==> src/rtl/comm_pkg.sv <==
// Shared types for the single-input, dual-output wormhole flit switch.
package comm_pkg;

  localparam int unsigned DW_DEFAULT = 32;
  localparam int unsigned DEST_BIT   = DW_DEFAULT - 3;

  typedef enum logic [1:0] {
    BODY   = 2'b00,
    HEAD   = 2'b01,
    TAIL   = 2'b10,
    SINGLE = 2'b11
  } flit_type_t;

  typedef enum logic {
    IDLE   = 1'b0,
    LOCKED = 1'b1
  } route_state_t;

  function automatic flit_type_t flit_type(input logic [1:0] tbits);
    return flit_type_t'(tbits);
  endfunction

endpackage

==> src/rtl/comm_fifo.sv <==
// Synchronous show-ahead FIFO; push on full is accepted only alongside a pop.
module comm_fifo #(
  parameter int unsigned DW    = 32,
  parameter int unsigned DEPTH = 4
) (
  input  logic          clk,
  input  logic          rstn,
  input  logic          push_i,
  input  logic          pop_i,
  input  logic [DW-1:0] din_i,
  output logic [DW-1:0] dout_o,
  output logic          full_o,
  output logic          empty_o
);

  localparam int unsigned AW = $clog2(DEPTH);

  logic [DW-1:0] mem_q [DEPTH];
  logic [AW-1:0] wptr_q, wptr_d, rptr_q, rptr_d;
  logic [AW:0]   count_q, count_d;
  logic          do_push, do_pop;

  assign full_o  = (count_q == (AW+1)'(DEPTH));
  assign empty_o = (count_q == '0);
  assign dout_o  = mem_q[rptr_q];

  assign do_pop  = pop_i & ~empty_o;
  assign do_push = push_i & (~full_o | do_pop);

  always_comb begin
    wptr_d  = wptr_q;
    rptr_d  = rptr_q;
    count_d = count_q;
    if (do_push) wptr_d = wptr_q + 1'b1;
    if (do_pop)  rptr_d = rptr_q + 1'b1;
    case ({do_push, do_pop})
      2'b10:   count_d = count_q + 1'b1;
      2'b01:   count_d = count_q - 1'b1;
      default: count_d = count_q;
    endcase
  end

  always_ff @(posedge clk) begin
    if (!rstn) begin
      wptr_q  <= '0;
      rptr_q  <= '0;
      count_q <= '0;
    end else begin
      wptr_q  <= wptr_d;
      rptr_q  <= rptr_d;
      count_q <= count_d;
    end
  end

  // Storage needs no reset: contents are only observed through a valid count.
  always_ff @(posedge clk) begin
    if (do_push) mem_q[wptr_q] <= din_i;
  end

endmodule

==> src/rtl/comm_system.sv <==
// Flit switch: input FIFO, wormhole route stage with destination lock, two output FIFOs.
module comm_system
  import comm_pkg::*;
#(
  parameter int unsigned DW        = DW_DEFAULT,
  parameter int unsigned IN_DEPTH  = 4,
  parameter int unsigned OUT_DEPTH = 8
) (
  input  logic          clk,
  input  logic          rstn,
  input  logic [DW-1:0] data_i_stab,
  input  logic          valid_i_stab,
  output logic          ready_o_stab,
  output logic [DW-1:0] data_o_flee0,
  output logic          valid_o_flee0,
  input  logic          ready_i_flee0,
  output logic [DW-1:0] data_o_flee1,
  output logic          valid_o_flee1,
  input  logic          ready_i_flee1
);

  localparam int unsigned DST = DW - 3;

  logic [DW-1:0] in_dout;
  logic          in_full, in_empty, in_push, in_pop;
  logic          f0_full, f0_empty, f0_push, f0_pop;
  logic          f1_full, f1_empty, f1_push, f1_pop;
  logic          room0, room1, fwd, tgt;
  flit_type_t    ftype;
  route_state_t  state_q, state_d;
  logic          dest_q, dest_d;

  assign ready_o_stab  = rstn & ~in_full;
  assign in_push       = valid_i_stab & ready_o_stab;
  assign valid_o_flee0 = rstn & ~f0_empty;
  assign valid_o_flee1 = rstn & ~f1_empty;
  assign f0_pop        = valid_o_flee0 & ready_i_flee0;
  assign f1_pop        = valid_o_flee1 & ready_i_flee1;
  assign room0         = ~f0_full | f0_pop;
  assign room1         = ~f1_full | f1_pop;
  assign ftype         = flit_type(in_dout[DW-1:DW-2]);

  comm_fifo #(.DW(DW), .DEPTH(IN_DEPTH)) u_in_fifo (
    .clk(clk), .rstn(rstn), .push_i(in_push), .pop_i(in_pop),
    .din_i(data_i_stab), .dout_o(in_dout), .full_o(in_full), .empty_o(in_empty)
  );

  comm_fifo #(.DW(DW), .DEPTH(OUT_DEPTH)) u_flee0_fifo (
    .clk(clk), .rstn(rstn), .push_i(f0_push), .pop_i(f0_pop),
    .din_i(in_dout), .dout_o(data_o_flee0), .full_o(f0_full), .empty_o(f0_empty)
  );

  comm_fifo #(.DW(DW), .DEPTH(OUT_DEPTH)) u_flee1_fifo (
    .clk(clk), .rstn(rstn), .push_i(f1_push), .pop_i(f1_pop),
    .din_i(in_dout), .dout_o(data_o_flee1), .full_o(f1_full), .empty_o(f1_empty)
  );

  // Orphan BODY/TAIL flits (no lock) are popped without being forwarded.
  always_comb begin
    state_d = state_q;
    dest_d  = dest_q;
    in_pop  = 1'b0;
    f0_push = 1'b0;
    f1_push = 1'b0;
    fwd     = 1'b0;
    tgt     = 1'b0;
    if (!in_empty) begin
      case (ftype)
        HEAD, SINGLE: begin
          fwd = 1'b1;
          tgt = in_dout[DST];
        end
        default: begin
          if (state_q == LOCKED) begin
            fwd = 1'b1;
            tgt = dest_q;
          end else begin
            in_pop = 1'b1;
          end
        end
      endcase
      if (fwd && (tgt ? room1 : room0)) begin
        in_pop  = 1'b1;
        f0_push = ~tgt;
        f1_push = tgt;
        case (ftype)
          HEAD: begin
            state_d = LOCKED;
            dest_d  = tgt;
          end
          TAIL:    state_d = IDLE;
          default: state_d = state_q;
        endcase
      end
    end
  end

  always_ff @(posedge clk) begin
    if (!rstn) begin
      state_q <= IDLE;
      dest_q  <= 1'b0;
    end else begin
      state_q <= state_d;
      dest_q  <= dest_d;
    end
  end

endmodule

==> config.mk <==
export PLATFORM = asap7
export DESIGN_NAME = comm_system
export DESIGN_NICKNAME = d
export VERILOG_FILES = /design/src/rtl/comm_pkg.sv /design/src/rtl/comm_fifo.sv /design/src/rtl/comm_system.sv
export SDC_FILE = /design/constraint.sdc
export NUM_CORES = 1
export LEC_CHECK = 0
export BUFFER_PORTS_ARGS = -buffer_cell BUFx2_ASAP7_75t_R
export CORE_UTILIZATION = 60
export CORNER = WC
export DETAILED_ROUTE_END_ITERATION = 7
export PLACE_DENSITY = 0.79
export SLEW_MARGIN = 20
export SYNTH_ARGS = -nofsm -noshare
export SYNTH_HDL_FRONTEND = slang
export SYNTH_HIERARCHICAL = 1
export SYNTH_MINIMUM_KEEP_SIZE = 0
export SYNTH_SLANG_ARGS = --single-unit
==> constraint.sdc <==
# times in ps, capacitances in fF
create_clock -name clk -period 2470 [get_ports clk]
set_input_delay 123.5 -clock clk [delete_from_list [all_inputs] [get_ports clk]]
set_output_delay 123.5 -clock clk [all_outputs]
set_load 0.5 [all_outputs]
==> metrics.csv, run 1 <==
stage;metric;value;unit
clock_network;cts_post_setup_buffers_inserted;0;
place;pre_cts_slack;1127;ps
power_and_ir_drop;share_clk_of_total_power;28.5;%
sta;rsz0062_at_grt;no;
setup_path;critical_path_data_required_time;2591;ps
clock_network;clock-root-buffer;BUFx8_ASAP7_75t_R;
final_layout;nNetsFinal;3770;
route;drt_iter0_markers;831;
route;remaining_drc_errors;0;
setup_path;critPathArrivalTime;1499;ps
global_routing;maximum_number_of_pins_on_one_net_before_global_route_repair;99;
synth;synth.largest_area_cell;DFFHQNx1_ASAP7_75t_R;
final_layout;flow.area_growth_from_synthesis;2.18;%
clock_network;cts.path.max_buffers;3;
power_and_ir_drop;fin_total_pwr;0.660;mW
clock_network;cts_tree;built;
synth;synth.yosys.seq_area_share;41.5;%
route;postRouteAntennaNets;0;
power_and_ir_drop;power.ir.vdd_worst;0.606;mV
place;gp_congestion;0.550;
setup_path;regToRegEndpoint;u_flee1_fifo/mem_q[6][15]$_DFFE_PP_;
global_routing;grt_util_all_layers;12.6;%
global_routing;grtUsagem3;26.0;%
floorplanning;boundary_pins;104;
floorplanning;die_x;30.2;um
synth;postSynthRegisterBits;677;
power_and_ir_drop;powerDensity;1360;nW/um2
sta;timing.final.setup_violations;0;
clock_network;post_cts_resize_count;0;
status;run_status;finished clean;
synth;post_synth.cell_area_avg;0.125;um2
sta;final-max-slew-violation-count;0;
sta;maxSlewHeadroom;19.8;%
sta;maxClockFrequency;0.726;GHz
sta;post-route-min-period;1378;ps
synth;synth_cell_type_count;39;
synth;synth_common_cells;DFFHQNx1_ASAP7_75t_R, AO21x1_ASAP7_75t_R, INVx1_ASAP7_75t_R, AND3x1_ASAP7_75t_R, NAND2x1_ASAP7_75t_R;
floorplanning;die_height;30.2;um
clock_network;h-tree-depth;2;
synth;synthFlopType;DFFHQNx1_ASAP7_75t_R;
power_and_ir_drop;p_switching;0.167;mW
synth;main_area_contributors_after_synthesis;DFFHQNx1_ASAP7_75t_R, AO21x1_ASAP7_75t_R, OA211x2_ASAP7_75t_R;
worst_hold_path;whs_path_depth;2;
final_layout;antennaDiodeCount;0;
power_and_ir_drop;p_seq_share;49.0;%
clock_network;cts.reportedPaths.clkPinSlew;26;ps
worst_hold_path;hold_class;in2reg;
setup_path;path_max_fanout;58;
floorplanning;design.die.area;910;um2
route;routed-via-count;32164;
clock_network;clk-insertion-delay-late;136;ps
synth;asyncSetResetFlopFracSynth;0;%
route;wire_length_on_m2;3810;um
route;detailroute.wirelength.m4;984;um
floorplanning;floorplan.initialDensity;60.3;%
clock_network;tritoncts.num_buffers;38;
power_and_ir_drop;p_leak;6390;nW
global_routing;grt_use_m2;31.6;%
final_layout;share_of_layout_cells_above_drive_strength_1;21.9;%
place;post_dp_hpwl;5720;um
sta;worst_slack;1092;ps
sta;report.final.hold_viol_count;0;
final_layout;final_core_util;61.6;%
power_and_ir_drop;p_int;0.486;mW
power_and_ir_drop;p_sw_share;25.3;%
floorplanning;core_area;790;um2
global_routing;grt_pass1_vias;28224;
synth;yosysTopAreaCellShare;41.5;%
sta;ratio_of_final_minimum_period_to_clock_period;55.8;%
synth;synth.cell_area;476;um2
global_routing;grt_use_m4;1.88;%
synth;synthCells;3822;
sta;final.setup.tns;0;ps
power_and_ir_drop;power.share.combinational;22.4;%
setup_path;internal_reg_to_reg_setup_slack;1092;ps
route;wl;9720;um
synth;syn-num-nets;3861;
setup_path;worstRegToRegCells;14;
synth;yosys_warnings;35;
clock_network;cts_num_sinks;677;
route;m3_wirelength;4790;um
route;wl_per_cell;2.42;um
place;port_buffers;103;
global_routing;grt_pass1_wl;14900;um
clock_network;holdBufCountCts;0;
synth;synth.most_common_cell;DFFHQNx1_ASAP7_75t_R;
floorplanning;core.rowCount;104;
route;detail_route.vias_per_cell;8.00;
route;detailedRoute.firstPassIterationCount;4;
setup_path;crit_type;reg2reg;
global_routing;grt.busiest_layer;M2;
global_routing;global_route.overflow_total;0;
setup_path;critPathCaptureType;flop;
sta;finClkSkew;13.7;ps
run;timing.max_cap.violations;0;
worst_hold_path;worstHoldEndpoint;u_in_fifo/mem_q[2][28]$_DFFE_PP_;
setup_path;worstSetupStartpointType;flop;
final_layout;layout.filler_cells;4115;
worst_hold_path;worst_hold_startpoint;data_i_stab[28];
sta;worst_pin_slew;257;ps
layer usage:
layer | vias up | part of all wire [%]
M7 | - | 0
M6 | 0 | 0
M5 | 0 | 1.5
M4 | 136 | 10
M3 | 1938 | 49
M2 | 17524 | 39
M1 | 12566 | -
cell usage in the layout (no fill, tap or decap), drive strengths merged:
master and count:
OR4 7, AO211 1, DFFHQN 677, OA21 106, AO21 811, NAND2 246, INV 501, OAI21 5
AO31 2, OR3 110, XOR2 3, OA31 9, XNOR2 2, AND3 280, NAND3 2, NOR2 232
AOI21 231, NOR3 2, AND4 7, OR5 3, AND2 25, FA 2, BUF 257, OR2 2
OA22 3, OA211 234
logic make-up after synthesis:
logic type | after synthesis | synth area share, %
fa+ha+maj | 2 | 0.0858
buf+inv | 820 | 11.3
xor+xnor | 5 | 0.168
flops | 677 | 41.5
simple gates | 916 | 17.1
compound gates | 1402 | 29.8
power groups by stage:
stage / registers [mW] / logic, mW / clock network [mW]
final: 0.324 / 0.148 / 0.188
after global routing: 0.325 / 0.155 / 0.195
after CTS: 0.324 / 0.145 / 0.188
after detailed placement: 0.332 / 0.144 / 0
after global placement: 0.332 / 0.143 / 0
after floorplan: 0.330 / 0.113 / 0
flip-flops by register name (all words and copies together) (netlist names), 2 cells and up, named ones only:
name	count
u_flee0_fifo/rptr_q	3
u_flee1_fifo/rptr_q	3
u_flee1_fifo/count_q	4
u_flee0_fifo/wptr_q	3
u_in_fifo/mem_q	128
u_flee0_fifo/mem_q	256
u_in_fifo/rptr_q	2
u_flee1_fifo/wptr_q	3
u_in_fifo/wptr_q	2
u_in_fifo/count_q	3
u_flee0_fifo/count_q	4
u_flee1_fifo/mem_q	256
through the flow:
stage | std cells | cell area [um2] | hold WS [ps]
after floorplan | 3822 | 476 | 79.3
after global placement | 3922 | 464 | 81.2
after detailed placement | 3926 | 465 | 81.8
after CTS | 3995 | 481 | 18.5
after global routing | 4021 | 486 | 17.5
final | 4021 | 486 | 24.8
worst max path at each step:
| stage | cells after the start | startpoint | endpoint |
|---|---|---|---|
| after floorplan | 18 | flop | u_flee0_fifo/count_q[2]$_SDFFE_PN0P_ |
| after global placement | 14 | flop | u_flee1_fifo/mem_q[6][17]$_DFFE_PP_ |
| after detailed placement | 14 | flop | u_flee1_fifo/mem_q[6][19]$_DFFE_PP_ |
| after CTS | 14 | flop | u_flee1_fifo/mem_q[6][15]$_DFFE_PP_ |
| after global routing | 14 | flop | u_flee1_fifo/mem_q[6][11]$_DFFE_PP_ |
| final | 14 | flop | u_flee1_fifo/mem_q[6][15]$_DFFE_PP_ |
layout make-up:
type	instances	area, um2	share of cell area, %
inverters	497	21.8	4.48
clock inverters	4	0.350	0.0719
well taps	261	7.61	1.56
flip-flops and latches	677	198	40.6
repair buffers	192	18.9	3.88
clock buffers	65	15.4	3.17
multi-input cells	2325	225	46.2
worst max-delay path, stage by stage, from the launching register on:
cell                  delay (ps)
DFFHQNx2_ASAP7_75t_R         173
INVx1_ASAP7_75t_R            114
BUFx2_ASAP7_75t_R             92
OA211x2_ASAP7_75t_R           78
AO21x1_ASAP7_75t_R           105
INVx1_ASAP7_75t_R             74
OA21x2_ASAP7_75t_R            64
NOR3x2_ASAP7_75t_R            36
OR3x1_ASAP7_75t_R             53
INVx1_ASAP7_75t_R             69
AND3x1_ASAP7_75t_R            99
BUFx5_ASAP7_75t_R            118
NAND2x1_ASAP7_75t_R           95
BUFx2_ASAP7_75t_R            103
AO21x1_ASAP7_75t_R            51
Power figures use the tool's default switching activity.
==> run 2: changes to the inputs <==
==> constraint.sdc (replaced) <==
# times in ps, capacitances in fF
create_clock -name clk -period 1422 [get_ports clk]
set_input_delay 71.1 -clock clk [delete_from_list [all_inputs] [get_ports clk]]
set_output_delay 71.1 -clock clk [all_outputs]
set_load 0.5 [all_outputs]
==> run 2 against run 1 <==
Critical path depth is 2 lower. Sequential share of layout area is 0.18 points lower. Hold slack worse by 7.8 ps. First-iteration DRC count is 1.7% lower. Register-to-register slack worse by 800 ps. Non-clock buffer count is 52 higher. Wire length is 2.1% higher. Clock skew is 1.7 ps higher. Global-route usage is 0.30 points higher. Largest cell class unchanged.
==> metrics.csv, run 2 (same netlist as run 1, synthesis figures left out) <==
stage;metric;value;unit;change
final_layout;nNetsFinal;3822;;was 3,770
floorplanning;core_area;790;um2;unchanged
clock_network;clock-root-buffer;BUFx8_ASAP7_75t_R;;unchanged
route;m3_wirelength;4810;um;was 4790 um
sta;final-max-slew-violation-count;0;;unchanged
route;detail_route.vias_per_cell;7.94;;was 8.00
setup_path;critical_path_data_required_time;1544;ps;was 2591 ps
final_layout;layout.filler_cells;4093;;was 4,115
floorplanning;die_x;30.2;um;unchanged
sta;rsz0062_at_grt;no;;unchanged
clock_network;cts_num_sinks;677;;unchanged
setup_path;timing.critical_path.slowest_cell_delay;206;ps;was 173 ps
sta;maxSlewHeadroom;20.7;%;was 19.8%
sta;final.setup.tns;0;ps;unchanged
setup_path;path_max_fanout;52;;was 58
clock_network;cts.path.max_buffers;3;;unchanged
final_layout;seqCellArea;198;um2;unchanged
floorplanning;design.die.area;910;um2;unchanged
global_routing;maximum_number_of_pins_on_one_net_before_global_route_repair;102;;was 99
sta;ratio_of_final_minimum_period_to_clock_period;79.2;%;was 55.8%
route;detailroute.wirelength.m4;1060;um;was 984 um
power_and_ir_drop;power.ir.vdd_worst;1.05;mV;was 0.606 mV
clock_network;h-tree-depth;2;;unchanged
global_routing;grt_util_all_layers;12.9;%;was 12.6%
floorplanning;boundary_pins;104;;unchanged
run;timing.max_cap.violations;0;;unchanged
route;drt_iter0_markers;817;;was 831
place;post_dp_hpwl;5720;um;about the same
global_routing;grt_pass1_vias;28757;;was 28,224
setup_path;critical-path-slowest-cell;DFFHQNx3_ASAP7_75t_R;;was DFFHQNx2_ASAP7_75t_R
clock_network;post_cts_resize_count;0;;unchanged
setup_path;worstPathCellList;NAND2x1 -> OA211x2 -> AO21x1 -> INVx1 -> OA21x2 -> AND2x6 -> OR4x1 -> INVx1 -> AND3x1 -> NAND2x1 -> BUFx2 -> AO21x1;;was INVx1 -> BUFx2 -> OA211x2 -> AO21x1 -> INVx1 -> OA21x2 -> NOR3x2 -> OR3x1 -> INVx1 -> AND3x1 -> BUFx5 -> NAND2x1 -> BUFx2 -> AO21x1
status;run_status;finished clean;;unchanged
route;routed-via-count;32347;;was 32,164
clock_network;cts_tree;built;;unchanged
route;wl;9930;um;was 9720 um
setup_path;crit_type;reg2reg;;unchanged
setup_path;worstSetupStartpointType;flop;;unchanged
sta;worst_pin_slew;254;ps;was 257 ps
sta;report.final.hold_viol_count;0;;unchanged
route;wl_per_cell;2.44;um;was 2.42 um
power_and_ir_drop;powerDensity;2380;nW/um2;was 1360 nW/um2
worst_hold_path;hold_class;in2reg;;unchanged
final_layout;postLayoutCellArea;489;um2;was 486 um2
route;wire_length_on_m2;3900;um;was 3810 um
final_layout;area_of_combinational_cells_with_multiple_inputs;225;um2;unchanged
final_layout;share_of_layout_cells_above_drive_strength_1;23.0;%;was 21.9%
global_routing;grt_pass1_wl;15100;um;was 14,900 um
sta;finClkSkew;15.4;ps;was 13.7 ps
final_layout;most_frequent_standard_cell_in_the_layout_excluding_fill_and_tap_cells;DFFHQNx1_ASAP7_75t_R;;unchanged
place;postPlaceCellArea;465;um2;about the same
power_and_ir_drop;p_leak;6330;nW;was 6390 nW
global_routing;global_route.overflow_total;0;;unchanged
final_layout;antennaDiodeCount;0;;unchanged
final_layout;reg.largest.list;u_flee0_fifo/mem_q x256, u_flee1_fifo/mem_q x256, u_in_fifo/mem_q x128;;unchanged
clock_network;cts.reportedPaths.clkPinSlew;26;ps;about the same
route;postRouteAntennaNets;0;;unchanged
setup_path;worstSetupEndpoint;u_flee0_fifo/mem_q[6][8]$_DFFE_PP_;;was u_flee1_fifo/mem_q[6][15]$_DFFE_PP_
floorplanning;core.rowCount;104;;unchanged
setup_path;critPathArrivalTime;1248;ps;was 1499 ps
sta;timing.final.setup_violations;0;;unchanged
sta;post-route-min-period;1126;ps;was 1378 ps
final_layout;flow.area_growth_from_synthesis;2.63;%;was 2.18%
clock_network;tritoncts.num_buffers;38;;unchanged
setup_path;worstRegToRegCells;12;;was 14
worst_hold_path;worst_hold_startpoint;data_i_stab[27];;was data_i_stab[28]
route;remaining_drc_errors;0;;unchanged
floorplanning;die_height;30.2;um;unchanged
route;detailedRoute.firstPassIterationCount;5;;was 4
place;port_buffers;103;;unchanged
place;gp_congestion;0.553;;was 0.550
sta;maxClockFrequency;0.888;GHz;was 0.726 GHz
setup_path;critPathCaptureType;flop;;unchanged
setup_path;regToRegEndpoint;u_flee0_fifo/mem_q[6][8]$_DFFE_PP_;;was u_flee1_fifo/mem_q[6][15]$_DFFE_PP_
clock_network;clk-insertion-delay-late;138;ps;was 136 ps
floorplanning;floorplan.initialDensity;60.3;%;unchanged
setup_path;internal_reg_to_reg_setup_slack;296;ps;was 1092 ps
final_layout;final_cell_mix;DFFHQNx1_ASAP7_75t_R, AO21x1_ASAP7_75t_R, INVx1_ASAP7_75t_R;;unchanged
run 2: layer usage:
metal  GRT usage, %  share of wire, %
M7                0                 0
M6                0                 0
M5             1.64               1.6
M4             2.12                11
M3             26.4                48
M2             32.5                39
run 2: report_power, final:
group | switching [mW] | internal, mW | total (mW)
combinational | 0.103 | 0.145 | 0.253
sequential | 0.0339 | 0.525 | 0.560
clock | 0.155 | 0.192 | 0.347
total | 0.292 | 0.862 | 1.16
run 2: critical path, delay by kind of cell, from the launching register on:
| kind | cells | cell delay, ps |
|---|---|---|
| DFF | 1 | 206 |
| buffers and inverters | 3 | 246 |
| AOI/OAI and AO/OA | 4 | 269 |
| and+or+nand+nor | 5 | 373 |
run 2: worst min path at each step:
stage	to	slack (ps)	depth (start not counted)
after CTS	u_in_fifo/mem_q[0][8]$_DFFE_PP_	0.8	3
after floorplan	flop	74	1
after global placement	u_in_fifo/mem_q[1][7]$_DFFE_PP_	81	1
after detailed placement	u_in_fifo/mem_q[1][7]$_DFFE_PP_	82	1
final	u_in_fifo/mem_q[1][27]$_DFFE_PP_	17	4
after global routing	u_in_fifo/mem_q[1][17]$_DFFE_PP_	7	4
run 2: area by class of cell:
type / instances / area share (%)
inverters: 497 / 4.47
flip-flops and latches: 677 / 40.5
clock inverters: 7 / 0.137
well taps: 261 / 1.56
clock buffers: 62 / 3.36
repair buffers: 244 / 4.04
multi-input cells: 2325 / 46.0
run 2: what timing repair did:
action	in CTS	in global routing
setup buffers	0	0
endpoints found under the hold margin	98	2
endpoints found under the setup margin	0	0
hold buffers	64	1
run 2: per-stage QoR:
step / std cells / util [%] / setup WS (ps) / power (mW) / hold slack, ps
6_report: 4073 / 61.8 / 296 / 1.16 / 17.0
4_1_cts: 4062 / 61.6 / 303 / 1.16 / 0.801
3_5_place_dp: 3929 / 58.9 / 316 / 0.822 / 82.1
2_1_floorplan: 3822 / - / 500 / 0.764 / 74.0
5_1_grt: 4073 / 61.8 / 257 / 1.19 / 7.40
3_3_place_gp: 3927 / 58.9 / 323 / 0.820 / 81.4
